### config.mk
export PLATFORM = asap7
export DESIGN_NAME = fir_out_requant
export DESIGN_NICKNAME = d
export VERILOG_FILES = /design/src/rtl/fir_out_requant.sv
export SDC_FILE = /design/constraint.sdc
export NUM_CORES = 1
export LEC_CHECK = 0
export BUFFER_PORTS_ARGS = -buffer_cell BUFx2_ASAP7_75t_R
export CAP_MARGIN = 20
export CORE_MARGIN = 1
export CORE_UTILIZATION = 38
export CORNER = BC
export DETAILED_ROUTE_END_ITERATION = 7
export SLEW_MARGIN = 15
export SYNTH_ARGS = -nofsm -noshare
export SYNTH_HDL_FRONTEND = slang
export SYNTH_SLANG_ARGS = --single-unit
### constraint.sdc
# times in ps, capacitances in fF
create_clock -name clk -period 360 [get_ports clk]
set_input_delay 18 -clock clk [delete_from_list [all_inputs] [get_ports clk]]
set_output_delay 18 -clock clk [all_outputs]
set_load 3 [all_outputs]
### src/rtl/fir_out_requant.sv
//==============================================================================
// Module      : fir_out_requant
// Description : Decimates the full-precision FIR output, rounds and saturates it
//               to OUT_W bits, and buffers the results in a first-word-fall-through
//               FIFO. Saturation and overflow are reported as sticky flags.
// Revision    : 1.0 - initial release
//==============================================================================
`default_nettype none

module fir_out_requant #(
    parameter int IN_W  = 32,
    parameter int OUT_W = 16,
    parameter int SHIFT = 15,
    parameter int DECIM = 4,
    parameter int DEPTH = 8
) (
    input  logic                       clk,
    input  logic                       rst,
    input  logic                       in_valid,
    input  logic [IN_W-1:0]            in_data,
    output logic                       out_valid,
    input  logic                       out_ready,
    output logic [OUT_W-1:0]           out_data,
    output logic [$clog2(DEPTH):0]     level,
    output logic                       sat_flag,
    output logic                       ovf_flag,
    input  logic                       clr_flags
);

    localparam int PW = (DECIM > 1) ? $clog2(DECIM) : 1;
    localparam int AW = $clog2(DEPTH);
    localparam int LW = AW + 1;

    localparam logic signed [IN_W:0] c_half = (IN_W+1)'(1) <<< (SHIFT - 1);
    localparam logic signed [IN_W:0] c_max  = (IN_W+1)'((1 << (OUT_W - 1)) - 1);
    localparam logic signed [IN_W:0] c_min  = -c_max - (IN_W+1)'(1);
    localparam logic [PW-1:0]        c_last = PW'(DECIM - 1);
    localparam logic [LW-1:0]        c_full = LW'(DEPTH);

    logic [PW-1:0]          r_phase;
    logic                   r_s1_valid;
    logic signed [IN_W:0]   r_s1_data;
    logic                   r_s2_valid;
    logic                   r_s2_sat;
    logic [OUT_W-1:0]       r_s2_data;
    logic [OUT_W-1:0]       r_mem [DEPTH];
    logic [AW-1:0]          r_wptr;
    logic [AW-1:0]          r_rptr;
    logic [LW-1:0]          r_level;
    logic [OUT_W-1:0]       r_out_data;
    logic                   r_sat;
    logic                   r_ovf;

    logic                   w_keep;
    logic signed [IN_W:0]   w_round;
    logic                   w_hi;
    logic                   w_lo;
    logic                   w_pop;
    logic                   w_wr;
    logic                   w_drop;
    logic                   w_head_new;

    // One extra bit keeps the rounding add from wrapping near full scale.
    assign w_keep  = in_valid && (r_phase == '0);
    assign w_round = ($signed({in_data[IN_W-1], in_data}) + c_half) >>> SHIFT;

    assign w_hi = (r_s1_data > c_max);
    assign w_lo = (r_s1_data < c_min);

    assign w_pop      = (r_level != '0) && out_ready;
    assign w_wr       = r_s2_valid && ((r_level != c_full) || w_pop);
    assign w_drop     = r_s2_valid && (r_level == c_full) && !w_pop;
    // The written word becomes head when nothing else remains in front of it.
    assign w_head_new = w_wr && ((r_level == '0) || ((r_level == LW'(1)) && w_pop));

    always_ff @(posedge clk) begin
        if (rst) begin
            r_phase    <= '0;
            r_s1_valid <= 1'b0;
            r_s1_data  <= '0;
            r_s2_valid <= 1'b0;
            r_s2_sat   <= 1'b0;
            r_s2_data  <= '0;
        end else begin
            if (in_valid) begin
                r_phase <= (r_phase == c_last) ? '0 : r_phase + PW'(1);
            end
            r_s1_valid <= w_keep;
            if (w_keep) begin
                r_s1_data <= w_round;
            end
            r_s2_valid <= r_s1_valid;
            r_s2_sat   <= r_s1_valid && (w_hi || w_lo);
            if (r_s1_valid) begin
                if (w_hi) begin
                    r_s2_data <= c_max[OUT_W-1:0];
                end else if (w_lo) begin
                    r_s2_data <= c_min[OUT_W-1:0];
                end else begin
                    r_s2_data <= r_s1_data[OUT_W-1:0];
                end
            end
        end
    end

    always_ff @(posedge clk) begin
        if (w_wr) begin
            r_mem[r_wptr] <= r_s2_data;
        end
    end

    always_ff @(posedge clk) begin
        if (rst) begin
            r_wptr     <= '0;
            r_rptr     <= '0;
            r_level    <= '0;
            r_out_data <= '0;
            r_sat      <= 1'b0;
            r_ovf      <= 1'b0;
        end else begin
            if (w_wr) begin
                r_wptr <= r_wptr + AW'(1);
            end
            if (w_pop) begin
                r_rptr <= r_rptr + AW'(1);
            end
            r_level <= r_level + LW'(w_wr) - LW'(w_pop);

            if (w_head_new) begin
                r_out_data <= r_s2_data;
            end else if (w_pop && (r_level > LW'(1))) begin
                r_out_data <= r_mem[r_rptr + AW'(1)];
            end

            if (r_s2_sat) begin
                r_sat <= 1'b1;
            end else if (clr_flags) begin
                r_sat <= 1'b0;
            end
            if (w_drop) begin
                r_ovf <= 1'b1;
            end else if (clr_flags) begin
                r_ovf <= 1'b0;
            end
        end
    end

    assign out_valid = (r_level != '0);
    assign out_data  = r_out_data;
    assign level     = r_level;
    assign sat_flag  = r_sat;
    assign ovf_flag  = r_ovf;

endmodule

`default_nettype wire

# --- Word-level counts from Yosys, hierarchy flattened ---
# Memory sizes are Yosys's and may differ from the RTL's.
# Cells that the tools add are included.
word_totals:
  output_inout_bits: 23
  register_bits: 67
  memories: 1
  mem_bits_rw: 128
  elab_cells: 55
op_classes:
  n_eq_ne: 4
  muxes: 10
  n_addsub: 6
  reduce_logical: 19
  order_cmp: 3
memory_table:
  columns: ["memory", "depth", "width", "read_ports", "rd_clocked_by_memory_dff", "wr", "line_no", "rtl"]
  rows:
  - ["r_mem", 8, 16, 1, 0, 1, "46", "logic [OUT_W-1:0] r_mem [DEPTH];"]
op_table:
  columns: ["cell", "count"]
  rows:
  - ["$mux W16", 4]
  - ["$add A32 B16 Y33 const B", 1]
  - ["$gt A18 B16 Y1 const B", 1]
  - ["$lt A18 B16 Y1 const B", 1]
  - ["$logic_and A1 B1 Y1", 9]
  - ["$add A3 B1 Y3 const B", 2]
  - ["$reduce_bool A2 Y1", 3]
  - ["$mux W1", 5]
  - ["$add A4 B1 Y4", 1]
  - ["$eq A4 B1 Y1 const B", 1]
  - ["$eq A4 B4 Y1 const B", 1]
  - ["$gt A4 B1 Y1 const B", 1]
  - ["$logic_not A4 Y1", 1]
  - ["$ne A4 B4 Y1 const B", 1]
  - ["$reduce_bool A4 Y1", 1]
  - ["$sub A4 B1 Y4", 1]
  - ["$logic_or A1 B1 Y1", 3]
  - ["$add A2 B1 Y2 const B", 1]
  - ["$eq A2 B2 Y1 const B", 1]
  - ["$logic_not A2 Y1", 1]
  - ["$mux W2", 1]
  - ["$logic_not A1 Y1", 1]

# --- Logic depth before layout (Yosys ltp) ---
# Gate-level depths: netlist of run 1.
logic_depth:
  word_depth: 6
  mapped_depth: 9

# --- Worst setup path before layout of run 1 ---
# OpenSTA, ideal clock, no wires.
synth_timing:
  path_kind: "flip-flop to flip-flop"
  start: "reg r_level[2] (netlist: level[2])"
  end: "reg r_level[2] (netlist: level[2])"
  setup_time_ps: 15.0
  path_stages_with_launch: 9
  t_arrival_ps: 211.2
  required_time_ps: 345.0
  slack_ps: 133.7
  cell_sequence: "DFFHQNx1 -> NAND3x1 -> OA21x2 -> BUFx2 -> AND2x2 -> FAx1 -> XNOR2x2 -> XNOR2x2 -> AND2x2"
synth_between:
  elab_chain_cells: 6
synth_rtl:
  columns: ["element", "line_no", "rtl"]
  rows:
  - ["start: declaration", "49", "logic [LW-1:0] r_level;"]
  - ["start signal: assignment", "127", "r_level <= r_level + LW'(w_wr) - LW'(w_pop);"]
  - ["$reduce_bool A4 Y1", "70", "assign w_pop = (r_level != '0) && out_ready;"]
  - ["$logic_and A1 B1 Y1", "70", null]
  - ["$logic_or A1 B1 Y1", "71", "assign w_wr = r_s2_valid && ((r_level != c_full) || w_pop);"]
  - ["$logic_and A1 B1 Y1", "71", null]
  - ["$add A4 B1 Y4", "127", null]
  - ["$sub A4 B1 Y4 (*)", "127", null]
# Mark *: on every way between the ends. The rest lies on a longest branch, timed or not.
# A chain may end at the register's enable or synchronous reset.

# --- Final worst setup path of run 1 ---
layout_timing:
  start: "reg r_rptr[1]"
  end: "reg r_out_data[3] (netlist: out_data[3])"
layout_between:
  elab_chain_cells: 4
layout_rtl:
  columns: ["element", "line_no", "rtl"]
  rows:
  - ["start: declaration", "48", "logic [AW-1:0] r_rptr;"]
  - ["start signal: assignment", "125", "r_rptr <= r_rptr + AW'(1);"]
  - ["$add A3 B1 Y3", "132", "r_out_data <= r_mem[r_rptr + AW'(1)];"]
  - ["$mem_v2 Z8 W16", null, null]
  - ["$mux W16", "131", "end else if (w_pop && (r_level > LW'(1))) begin"]
  - ["$mux W16", "129", "if (w_head_new) begin"]
  - ["end signal: assignment", "130", "r_out_data <= r_s2_data;"]
  - ["end signal: assignment", "132", null]
  - ["end: declaration", "50", "logic [OUT_W-1:0] r_out_data;"]
# No other way between the ends. The select of a mux whose other input is x is not followed.

==> impl_metrics.csv, run 1 <==
group,metric,value,unit
run_status,status,"finished clean",
sta,period_minus_slack,268,ps
sta,slew-limit-headroom,50.2,%
yosys,synth_area_per_cell,0.142,µm²
sta,finalSetupTns,0,ps
worst_setup_path,path_common_cell,"OA22x2",
global_routing,grt_max_degree,29,
yosys,ys_seq_area_share,43.0,%
drt,wirelength,2.68,mm
worst_setup_path,worstPathCellList,"NAND2x1 > BUFx3 > OA22x2 > OA211x2 > OA22x2 > AOI21x1",
sta,setup_viol,0,
worst_setup_path,worstPathArrival,319,ps
placement,portBuffers,45,
finish,nets,1016,
hold_path,hold-path-cell-count,4,
worst_setup_path,ff2ff_path_depth,6,
clock_network,clk_pin_slew,15,ps
floorplanning,ios,60,
clock_network,clk_latency,65,ps
power_and_ir_drop,power.density,16800,mW/mm²
hold_path,hp-class,"input pin to flop",
sta,worstMarginPinSlew,159,ps
floorplanning,die_area,427,µm²
clock_network,cts_resized,0,
yosys,yosysWarnings,1,
drt,dr.first_iter.drc_count,138,
drt,num_vias,8280,
yosys,yosys.area.top_type_share,43.0,%
worst_setup_path,slowest_delay,88,ps
sta,skew,4.61,ps
power_and_ir_drop,leakagePower,93.9,nW
yosys,synth_ff_type,"DFFHQNx1",
power_and_ir_drop,ir_drop,5.32,mV
drt,via_per_inst,7.35,
finish,final_layout_size_suffix_gt1_share,40.5,%
clock_network,cts.sinks,195,
sta,finalMaxSlewViolations,0,
clock_network,h-tree-depth,4,
clock_network,clk_path_buf_depth,2,
yosys,syn-num-nets,967,
global_routing,grt_pass1_vias,7686,
floorplanning,start_util,38.8,%
drt,drc_errors,0,
worst_setup_path,required,410,ps
worst_setup_path,crit_type,"flop to flop",
clock_network,cts_root_buf,"BUFx4",
finish,diodes,0,
placement,gp_congestion,0.553,
flow_run,drv_cap,0,
clock_network,tritoncts,"done",
yosys,synth_area,132,µm²
drt,drt.antenna.violating_nets,0,
floorplanning,fp.dieW,20.7,µm
floorplanning,die_y,20.7,µm
power_and_ir_drop,total_power,2.41,mW
yosys,synthCells,929,
yosys,async_reset_ff_share,0,%
global_routing,grt_pass1_wl,4.16,mm
worst_setup_path,cp-start-kind,"flop",
worst_setup_path,slowest_stage,"DFFHQNx1",
floorplanning,design.core.area,341,µm²
worst_setup_path,path_max_fanout,19,
drt,wl_per_cell,2.38,µm
sta,hold_viol,0,
sta,period_share,74.5,%
global_routing,grt_usage,7.67,%
finish,syn_to_final_growth,8.62,%
yosys,ys_types,38,
yosys,synth_top_area_cell,"DFFHQNx1",
placement,dp_hpwl,1.75,mm
sta,clock.fmax,3.73,GHz
clock_network,cts_buffers,17,
yosys,synth_area_leaders,"DFFHQNx1 (43%), AOI21x1 (13%), AND2x2 (9.5%), AO21x1 (3.0%), OA22x2 (3.0%)",
floorplanning,rows,68,
sta,rsz0062_at_grt,"false",
worst_setup_path,cp-end-kind,"flop",
global_routing,overflow,0,
drt,drt-pass1-iter-count,4,
yosys,yosysMostFrequentCell,"DFFHQNx1",
yosys,synthTopCellsByCount,"DFFHQNx1 (195), AOI21x1 (152), AND2x2 (143), BUFx2 (51), AO21x1 (46)",
yosys,ys_seq_elements,195,
==> power by group <==
part           switching [mW]  leakage [nW]  total, mW  internal, mW
Clock                   0.345          4.71      0.668         0.324
Sequential             0.0935          27.4       1.06         0.970
Combinational           0.333          61.8      0.682         0.349
==> through the flow <==
step | instances | hold slack [ps] | utilization (%) | setup WS [ps] | instance area (µm²)
6_report | 1127 | 3.41 | 42.1 | 91.7 | 144
5_1_grt | 1127 | 0.410 | 42.1 | 84.9 | 144
4_1_cts | 1127 | 0.422 | 42.1 | 95.4 | 144
3_5_place_dp | 1037 | 37.5 | 39.1 | 98.2 | 133
3_3_place_gp | 1037 | 37.6 | 39.1 | 99.1 | 133
2_1_floorplan | 929 | 24.6 | - | 134 | 132
==> repair_timing <==
item,in CTS,in global routing
endpoints found under the hold margin,27,0
setup buffers,0,0
hold buffers,58,0
==> logic make-up after synthesis <==
group | Yosys count | synth area share (%)
AO/OA/AOI/OAI | 325 | 29.1
AND/OR/NAND/NOR | 259 | 18.2
flip-flops | 195 | 43.0
buffers and inverters | 127 | 6.86
XOR/XNOR | 22 | 2.67
adder cells (fa/ha/maj) | 1 | 0.154
==> final timing paths <==
path	start	to	slack [ps]
worst max-delay path	r_rptr[1]	out_data[3]	92
worst min-delay path	in_data[17]	r_s1_data[2]	3
worst max register to register	r_rptr[1]	out_data[3]	92
worst min register to register	r_s1_data[11]	r_s2_data[11]	43
==> state kept, by name, indices dropped and copies added, names as in the netlist <==
name,flops
r_s2_valid,1
r_wptr,3
r_s2_data,16
level,4
sat_flag,1
r_s1_data,18
ovf_flag,1
r_rptr,3
r_mem,128
r_s2_sat,1
r_phase,2
out_data,16
r_s1_valid,1
==> area by class of cell <==
class                      count  area, µm²
multi-input combinational    607       66.3
fill                        1653        197
clock inverter                12       2.39
inverter                      46       2.07
timing repair buffer         111       8.21
sequential                   195       56.9
tap                          136       3.97
clock buffer                  20       3.83
==> placed cells by master, fill, tap and decap left out, types with 6 or more instances in the layout <==
cell type  netlist  routed
NAND2x1         28      28
OA222x2          6       6
OA211x2         23      23
OA22x2          27      27
BUFx10           0      16
OR3x1           22      22
AOI21x1        152     152
OAI22x1         23      23
BUFx2           51     103
NOR2x1           9       9
OAI21x1         19      19
AND4x1           8       8
BUFx3           19       8
OA21x2          17      17
AND2x4           9       9
AND3x1          19      19
DFFHQNx1       195     195
XNOR2x2         17      17
AO21x1          46      46
AND2x2         143     143
INVx1           44      44
==> metal layers <==
metal  wire length, µm  global-route usage, %  vias up
M1                   -                      -     3296
M2                1190                   18.8     4637
M3                1310                   15.3      310
M4                 137                   1.47       37
M5                  40                   1.64        0
M6                   0                      0        0
M7                   0                      0        -
==> worst max-delay path, delay by kind of cell, from the launching register on <==
family	cells	cell delay [ps]
flip-flops	1	88
AO/OA/AOI/OAI	4	82
AND/OR/NAND/NOR	1	40
buffers and inverters	1	37
Note: power is estimated with default switching activity, not from simulation.
==> inputs of run 2 (changes only) <==
==> constraint.sdc (replaced) <==
# times in ps, capacitances in fF
create_clock -name clk -period 250 [get_ports clk]
set_input_delay 12.5 -clock clk [delete_from_list [all_inputs] [get_ports clk]]
set_output_delay 12.5 -clock clk [all_outputs]
set_load 3 [all_outputs]
==> run 2 against run 1 <==
- sequential power grew 42%
- wire length grew 2.9%
- final area grew 3.6%
- via count grew 5.9%
- sequential cell count is the same
- first-iteration DRC count grew 26%
- critical path type unchanged
- power grew 48%
- register-to-register slack lost 71 ps
- worst setup slack lost 71 ps
==> impl_metrics.csv, run 2 (synthesized netlist as in run 1, its figures left out) <==
group,metric,value,unit
run_status,status,"finished clean",
clock_network,clk_path_buf_depth,2,
worst_setup_path,cp-end-kind,"flop",
sta,setup_viol,0,
sta,finalMaxSlewViolations,0,
drt,drt.antenna.violating_nets,0,
finish,final_cells,1189,
clock_network,h-tree-depth,4,
power_and_ir_drop,leakagePower,101,nW
drt,m2_length,1.21,mm
sta,hold_viol,0,
drt,routed-wl-m3,1.35,mm
global_routing,grt_max_degree,23,
sta,rsz0062_at_grt,"false",
finish,reg_top3,"r_mem: 128 flops, r_s1_data: 18 flops",
placement,postPlaceCellArea,137,µm²
worst_setup_path,cp-start-kind,"flop",
worst_setup_path,path_max_fanout,15,
finish,final_common_cell,"DFFHQNx1",
floorplanning,die_y,20.7,µm
drt,num_vias,8768,
sta,whs,5.01,ps
global_routing,overflow,0,
clock_network,cts_resized,0,
worst_setup_path,worstPathArrival,280,ps
clock_network,tritoncts,"done",
finish,diodes,0,
clock_network,cts_buffers,17,
finish,final_layout_size_suffix_gt1_share,44.0,%
finish,final_area,149,µm²
sta,clock.fmax,4.35,GHz
finish,syn_to_final_growth,12.5,%
clock_network,cts_hold_buffers,75,
sta,finalSetupTns,0,ps
drt,wl_m4,158,µm
hold_path,hp-class,"input pin to flop",
global_routing,grt_pass1_wl,4.30,mm
clock_network,cts_root_buf,"BUFx4",
drt,wl_per_cell,2.32,µm
placement,pre_cts_ws,30.8,ps
sta,layout_setup_ws,20.2,ps
placement,portBuffers,45,
worst_setup_path,required,300,ps
placement,dp_hpwl,1.89,mm
floorplanning,start_util,38.8,%
floorplanning,fp.dieW,20.7,µm
finish,largest_reg_flops,128,
drt,via_per_inst,7.37,
power_and_ir_drop,ir_drop,6.82,mV
global_routing,grt_usage,7.96,%
drt,dr.first_iter.drc_count,174,
drt,drc_errors,0,
placement,gp_congestion,0.551,
placement,place_inst,1082,
sta,period_share,91.9,%
sta,slew-limit-headroom,60.5,%
sta,worstMarginPinSlew,126,ps
finish,n_fill_cell,1667,
flow_run,drv_cap,0,
power_and_ir_drop,total_power,3.58,mW
clock_network,cts.sinks,195,
floorplanning,ios,60,
sta,skew,4.82,ps
floorplanning,die_area,427,µm²
worst_setup_path,crit_type,"flop to flop",
drt,drt-pass1-iter-count,4,
finish,regMostFlops,"r_mem",
drt,wirelength,2.76,mm
clock_network,clk_pin_slew,15,ps
clock_network,clk_latency,65,ps
global_routing,grt_pass1_vias,7997,
finish,nets,1078,
finish,layout_common_cells,"DFFHQNx1 (195), AOI21x1 (152), AND2x2 (143), BUFx2 (120), BUFx3 (52)",
floorplanning,design.core.area,341,µm²
finish,post-route-util,43.6,%
clock_network,post-cts-setup-buffer-count,0,
floorplanning,rows,68,
power_and_ir_drop,power.density,24000,mW/mm²
sta,period_minus_slack,230,ps
## run 2: cell count changes in the layout (fill, tap and decap cells not counted), sizes merged
cell and change:
BUF +62, INV +2, CKINVDC -2
## run 2: cell type report
cell class,instances,area [µm²],share of cell area (%)
multi-input cells,607,66.3,44.6
flip-flops and latches,195,56.9,38.2
repair buffers,173,13.4,9.04
clock buffers,20,4.16,2.79
well taps,136,3.97,2.67
inverters,46,2.07,1.39
clock inverters,12,1.95,1.31
## run 2: layer usage
metal / share of wire, % / GRT usage, % / vias up
M4: 5.7 / 1.52 / 44
M1: - / - / 3420
M2: 44 / 19.4 / 4949
M3: 49 / 16.0 / 355
M5: 1.5 / 1.69 / 0
M7: 0 / 0 / -
M6: 0 / 0 / 0
## run 2: report_power, final
part           switching [mW]  internal, mW
sequential              0.110          1.40
combinational           0.519         0.544
clock                   0.498         0.508
total                    1.13          2.45
## run 2: worst paths after layout
check                              startpoint             to  slack [ps]  cells past startpoint
worst max-delay path                r_rptr[2]    out_data[4]          20                      5
worst min-delay path                 in_valid     r_phase[0]           5                      5
worst min register to register  r_s2_data[13]  r_s2_data[13]          36                      1
worst max register to register      r_rptr[2]    out_data[4]          20                      5
## run 2: worst max-delay path, stage by stage, from the launching register on
cell and delay (ps):
DFFHQNx1 65, INVx1 58, OA22x2 30, OA211x2 29, OA22x2 20, AOI21x1 8
==> inputs of run 3 (changes only) <==
--- a/config.mk
+++ b/config.mk
@@ -5,6 +5,7 @@
 export SDC_FILE = /design/constraint.sdc
 export NUM_CORES = 1
 export LEC_CHECK = 0
+export ABC_AREA = 1
 export BUFFER_PORTS_ARGS = -buffer_cell BUFx2_ASAP7_75t_R
 export CAP_MARGIN = 20
 export CORE_MARGIN = 1
==> run 3 against run 2 <==
- critical path depth rose by 4
- non-clock buffer count down 24
- sequential share of layout area is 0.46 points lower
- clock power increased by 9.9%
- hold slack got worse by 2.1 ps
- clock-buffer cell count grew 5
- critical path type unchanged
- critical endpoint is now r_mem[3][11]
- largest cell class unchanged
==> impl_metrics.csv, run 3 <==
group,metric,value,unit
drt,via_per_inst,6.82,
worst_setup_path,cp_top_family,"simple AND/OR/NAND/NOR gates",
drt,dr.first_iter.drc_count,140,
sta,skew,4.10,ps
finish,final_common_cell,"DFFHQNx1",
global_routing,grt_max_degree,35,
sta,period_share,90.9,%
finish,final_area,151,µm²
finish,diodes,0,
floorplanning,die_y,20.8,µm
clock_network,clk_latency,64,ps
floorplanning,die_area,431,µm²
floorplanning,rows,69,
global_routing,overflow,0,
floorplanning,design.core.area,349,µm²
sta,finalSetupTns,0,ps
finish,final-seq-area,56.9,µm²
yosys,yosys.area.top_type_share,42.5,%
yosys,synth_area,134,µm²
hold_path,hp-class,"input pin to flop",
placement,dp_hpwl,1.76,mm
clock_network,cts_root_buf,"BUFx4",
finish,reg_top3,"r_mem: 128 flops, r_s1_data: 18 flops",
yosys,yosysMostFrequentCell,"DFFHQNx1",
sta,setup_viol,0,
finish,final_cells,1265,
clock_network,cts_buffers,17,
placement,portBuffers,45,
finish,layout_common_cells,"DFFHQNx1 (195), NAND2x1 (124), INVx1 (120), BUFx2 (118), OA21x2 (104)",
power_and_ir_drop,leakagePower,98.7,nW
worst_setup_path,slowest_delay,50,ps
yosys,syn-num-nets,1045,
worst_setup_path,rr_startpoint,"level[0]",
finish,largest_reg_flops,128,
finish,post-route-util,43.1,%
worst_setup_path,cp-end-kind,"flop",
yosys,yosysWarnings,1,
clock_network,clk_pin_slew,14,ps
drt,wl_per_cell,2.04,µm
sta,rsz0062_at_grt,"false",
power_and_ir_drop,power.density,24700,mW/mm²
sta,period_minus_slack,227,ps
clock_network,post-cts-setup-buffer-count,0,
finish,nets,1153,
worst_setup_path,worstPathArrival,282,ps
finish,multi_input_area,65.7,µm²
worst_setup_path,crit_buf_inv,2,
finish,regMostFlops,"r_mem",
worst_setup_path,required,304,ps
yosys,synthTopCellsByCount,"DFFHQNx1 (195), NAND2x1 (124), INVx1 (120), OA21x2 (104), NOR2x1 (85)",
clock_network,cts.sinks,195,
placement,gp_congestion,0.549,
yosys,synth_ff_type,"DFFHQNx1",
yosys,ys_seq_elements,195,
worst_setup_path,slowest_stage,"DFFHQNx1",
yosys,synth_area_per_cell,0.133,µm²
floorplanning,ios,60,
drt,num_vias,8623,
global_routing,grt_usage,7.53,%
sta,worstMarginPinSlew,148,ps
sta,clock.fmax,4.40,GHz
power_and_ir_drop,ir_drop,7.03,mV
floorplanning,start_util,38.4,%
hold_path,min_from,"in_data[23]",
drt,drt.antenna.violating_nets,0,
clock_network,clk_path_buf_depth,2,
yosys,synthCells,1007,
worst_setup_path,cp-start-kind,"flop",
flow_run,drv_cap,0,
global_routing,grt_pass1_vias,7888,
sta,slew-limit-headroom,53.8,%
yosys,ys_types,39,
clock_network,tritoncts,"done",
run_status,status,"finished clean",
placement,place_inst,1161,
finish,syn_to_final_growth,12.4,%
finish,n_fill_cell,1701,
placement,postPlaceCellArea,139,µm²
yosys,synth_area_leaders,"DFFHQNx1 (42%), NAND2x1 (8.1%), OA21x2 (7.9%), NOR2x1 (5.6%), AO21x1 (5.0%)",
finish,final_layout_size_suffix_gt1_share,31.0,%
clock_network,h-tree-depth,4,
worst_setup_path,path_max_fanout,32,
sta,hold_viol,0,
worst_setup_path,startpoint,"level[0]",
global_routing,grt_pass1_wl,4.13,mm
drt,wirelength,2.58,mm
floorplanning,fp.dieW,20.8,µm
yosys,async_reset_ff_share,0,%
worst_setup_path,worstPathCellList,"NAND2x2 > NOR2x2 > AOI21x1 > INVx4 > NOR2x2 > NAND2x2 > BUFx6f > NAND2x1 > OA21x2",
yosys,ys_seq_area_share,42.5,%
drt,drc_errors,0,
sta,finalMaxSlewViolations,0,
drt,drt-pass1-iter-count,4,
worst_setup_path,crit_type,"flop to flop",
yosys,synth_top_area_cell,"DFFHQNx1",
[run 3: cell count changes after synthesis, sizes merged, moves of 35 or more]
| cell | change |
|---|---|
| AND2 | -131 |
| INV | +81 |
| OA21 | +87 |
| NOR2 | +82 |
| AOI22 | +35 |
| NAND2 | +102 |
| AOI21 | -104 |
[run 3: power breakdown]
part           switching, mW  internal (mW)  leakage (nW)
clock network          0.451          0.660          5.91
registers             0.0792           1.34          29.1
logic                  0.696          0.494          63.6
total                   1.23           2.50          98.7
[run 3: final timing paths]
path,to,slack [ps],cells past startpoint
setup reg to reg,r_mem[3][11],23,9
hold / removal,r_s1_data[8],3,6
hold reg to reg,r_s2_data[12],43,2
setup / recovery,r_mem[3][11],23,9
[run 3: logic make-up after synthesis]
group	Yosys count	synth area share, %
simple gates	265	18.1
xor+xnor	14	1.68
flops	195	42.5
compound gates	345	29.1
buf+inv	187	8.49
fa+ha+maj	1	0.152
[run 3: area by class of cell]
cell class / count / share of cell area [%]
clock inverter: 6 / 0.503
sequential: 195 / 37.8
inverter: 127 / 3.87
tap: 138 / 2.67
multi-input combinational: 625 / 43.6
timing repair buffer: 149 / 7.82
clock buffer: 25 / 3.75
[run 3: per-layer routing]
layer  global-route usage, %  wire (µm)
M3                      14.7       1220
M2                      18.6       1170
M6                         0          0
M7                         0          0
M5                      1.66         45
M4                      1.72        145
[run 3: metrics by stage]
stage | setup WS (ps) | hold WS [ps] | total power, mW
after floorplan | 28.4 | 16.6 | 2.46
after global placement | 25.5 | 32.1 | 2.63
after detailed placement | 24.1 | 33.0 | 2.64
after CTS | 26.3 | 0.230 | 3.75
after global routing | 13.6 | 0.825 | 3.84
final | 22.7 | 2.91 | 3.72
[run 3: what timing repair did]
action / 4_1_cts / 5_1_grt
hold buffers: 73 / 0
resized for setup: 0 / 0
endpoints found under the hold margin: 28 / 0
[run 3: worst min-delay path, cell delays in order]
cell and delay [ps]:
BUFx2 10, BUFx2 14, BUFx2 15, OAI21x1 8, BUFx2 12, AOI21x1 6
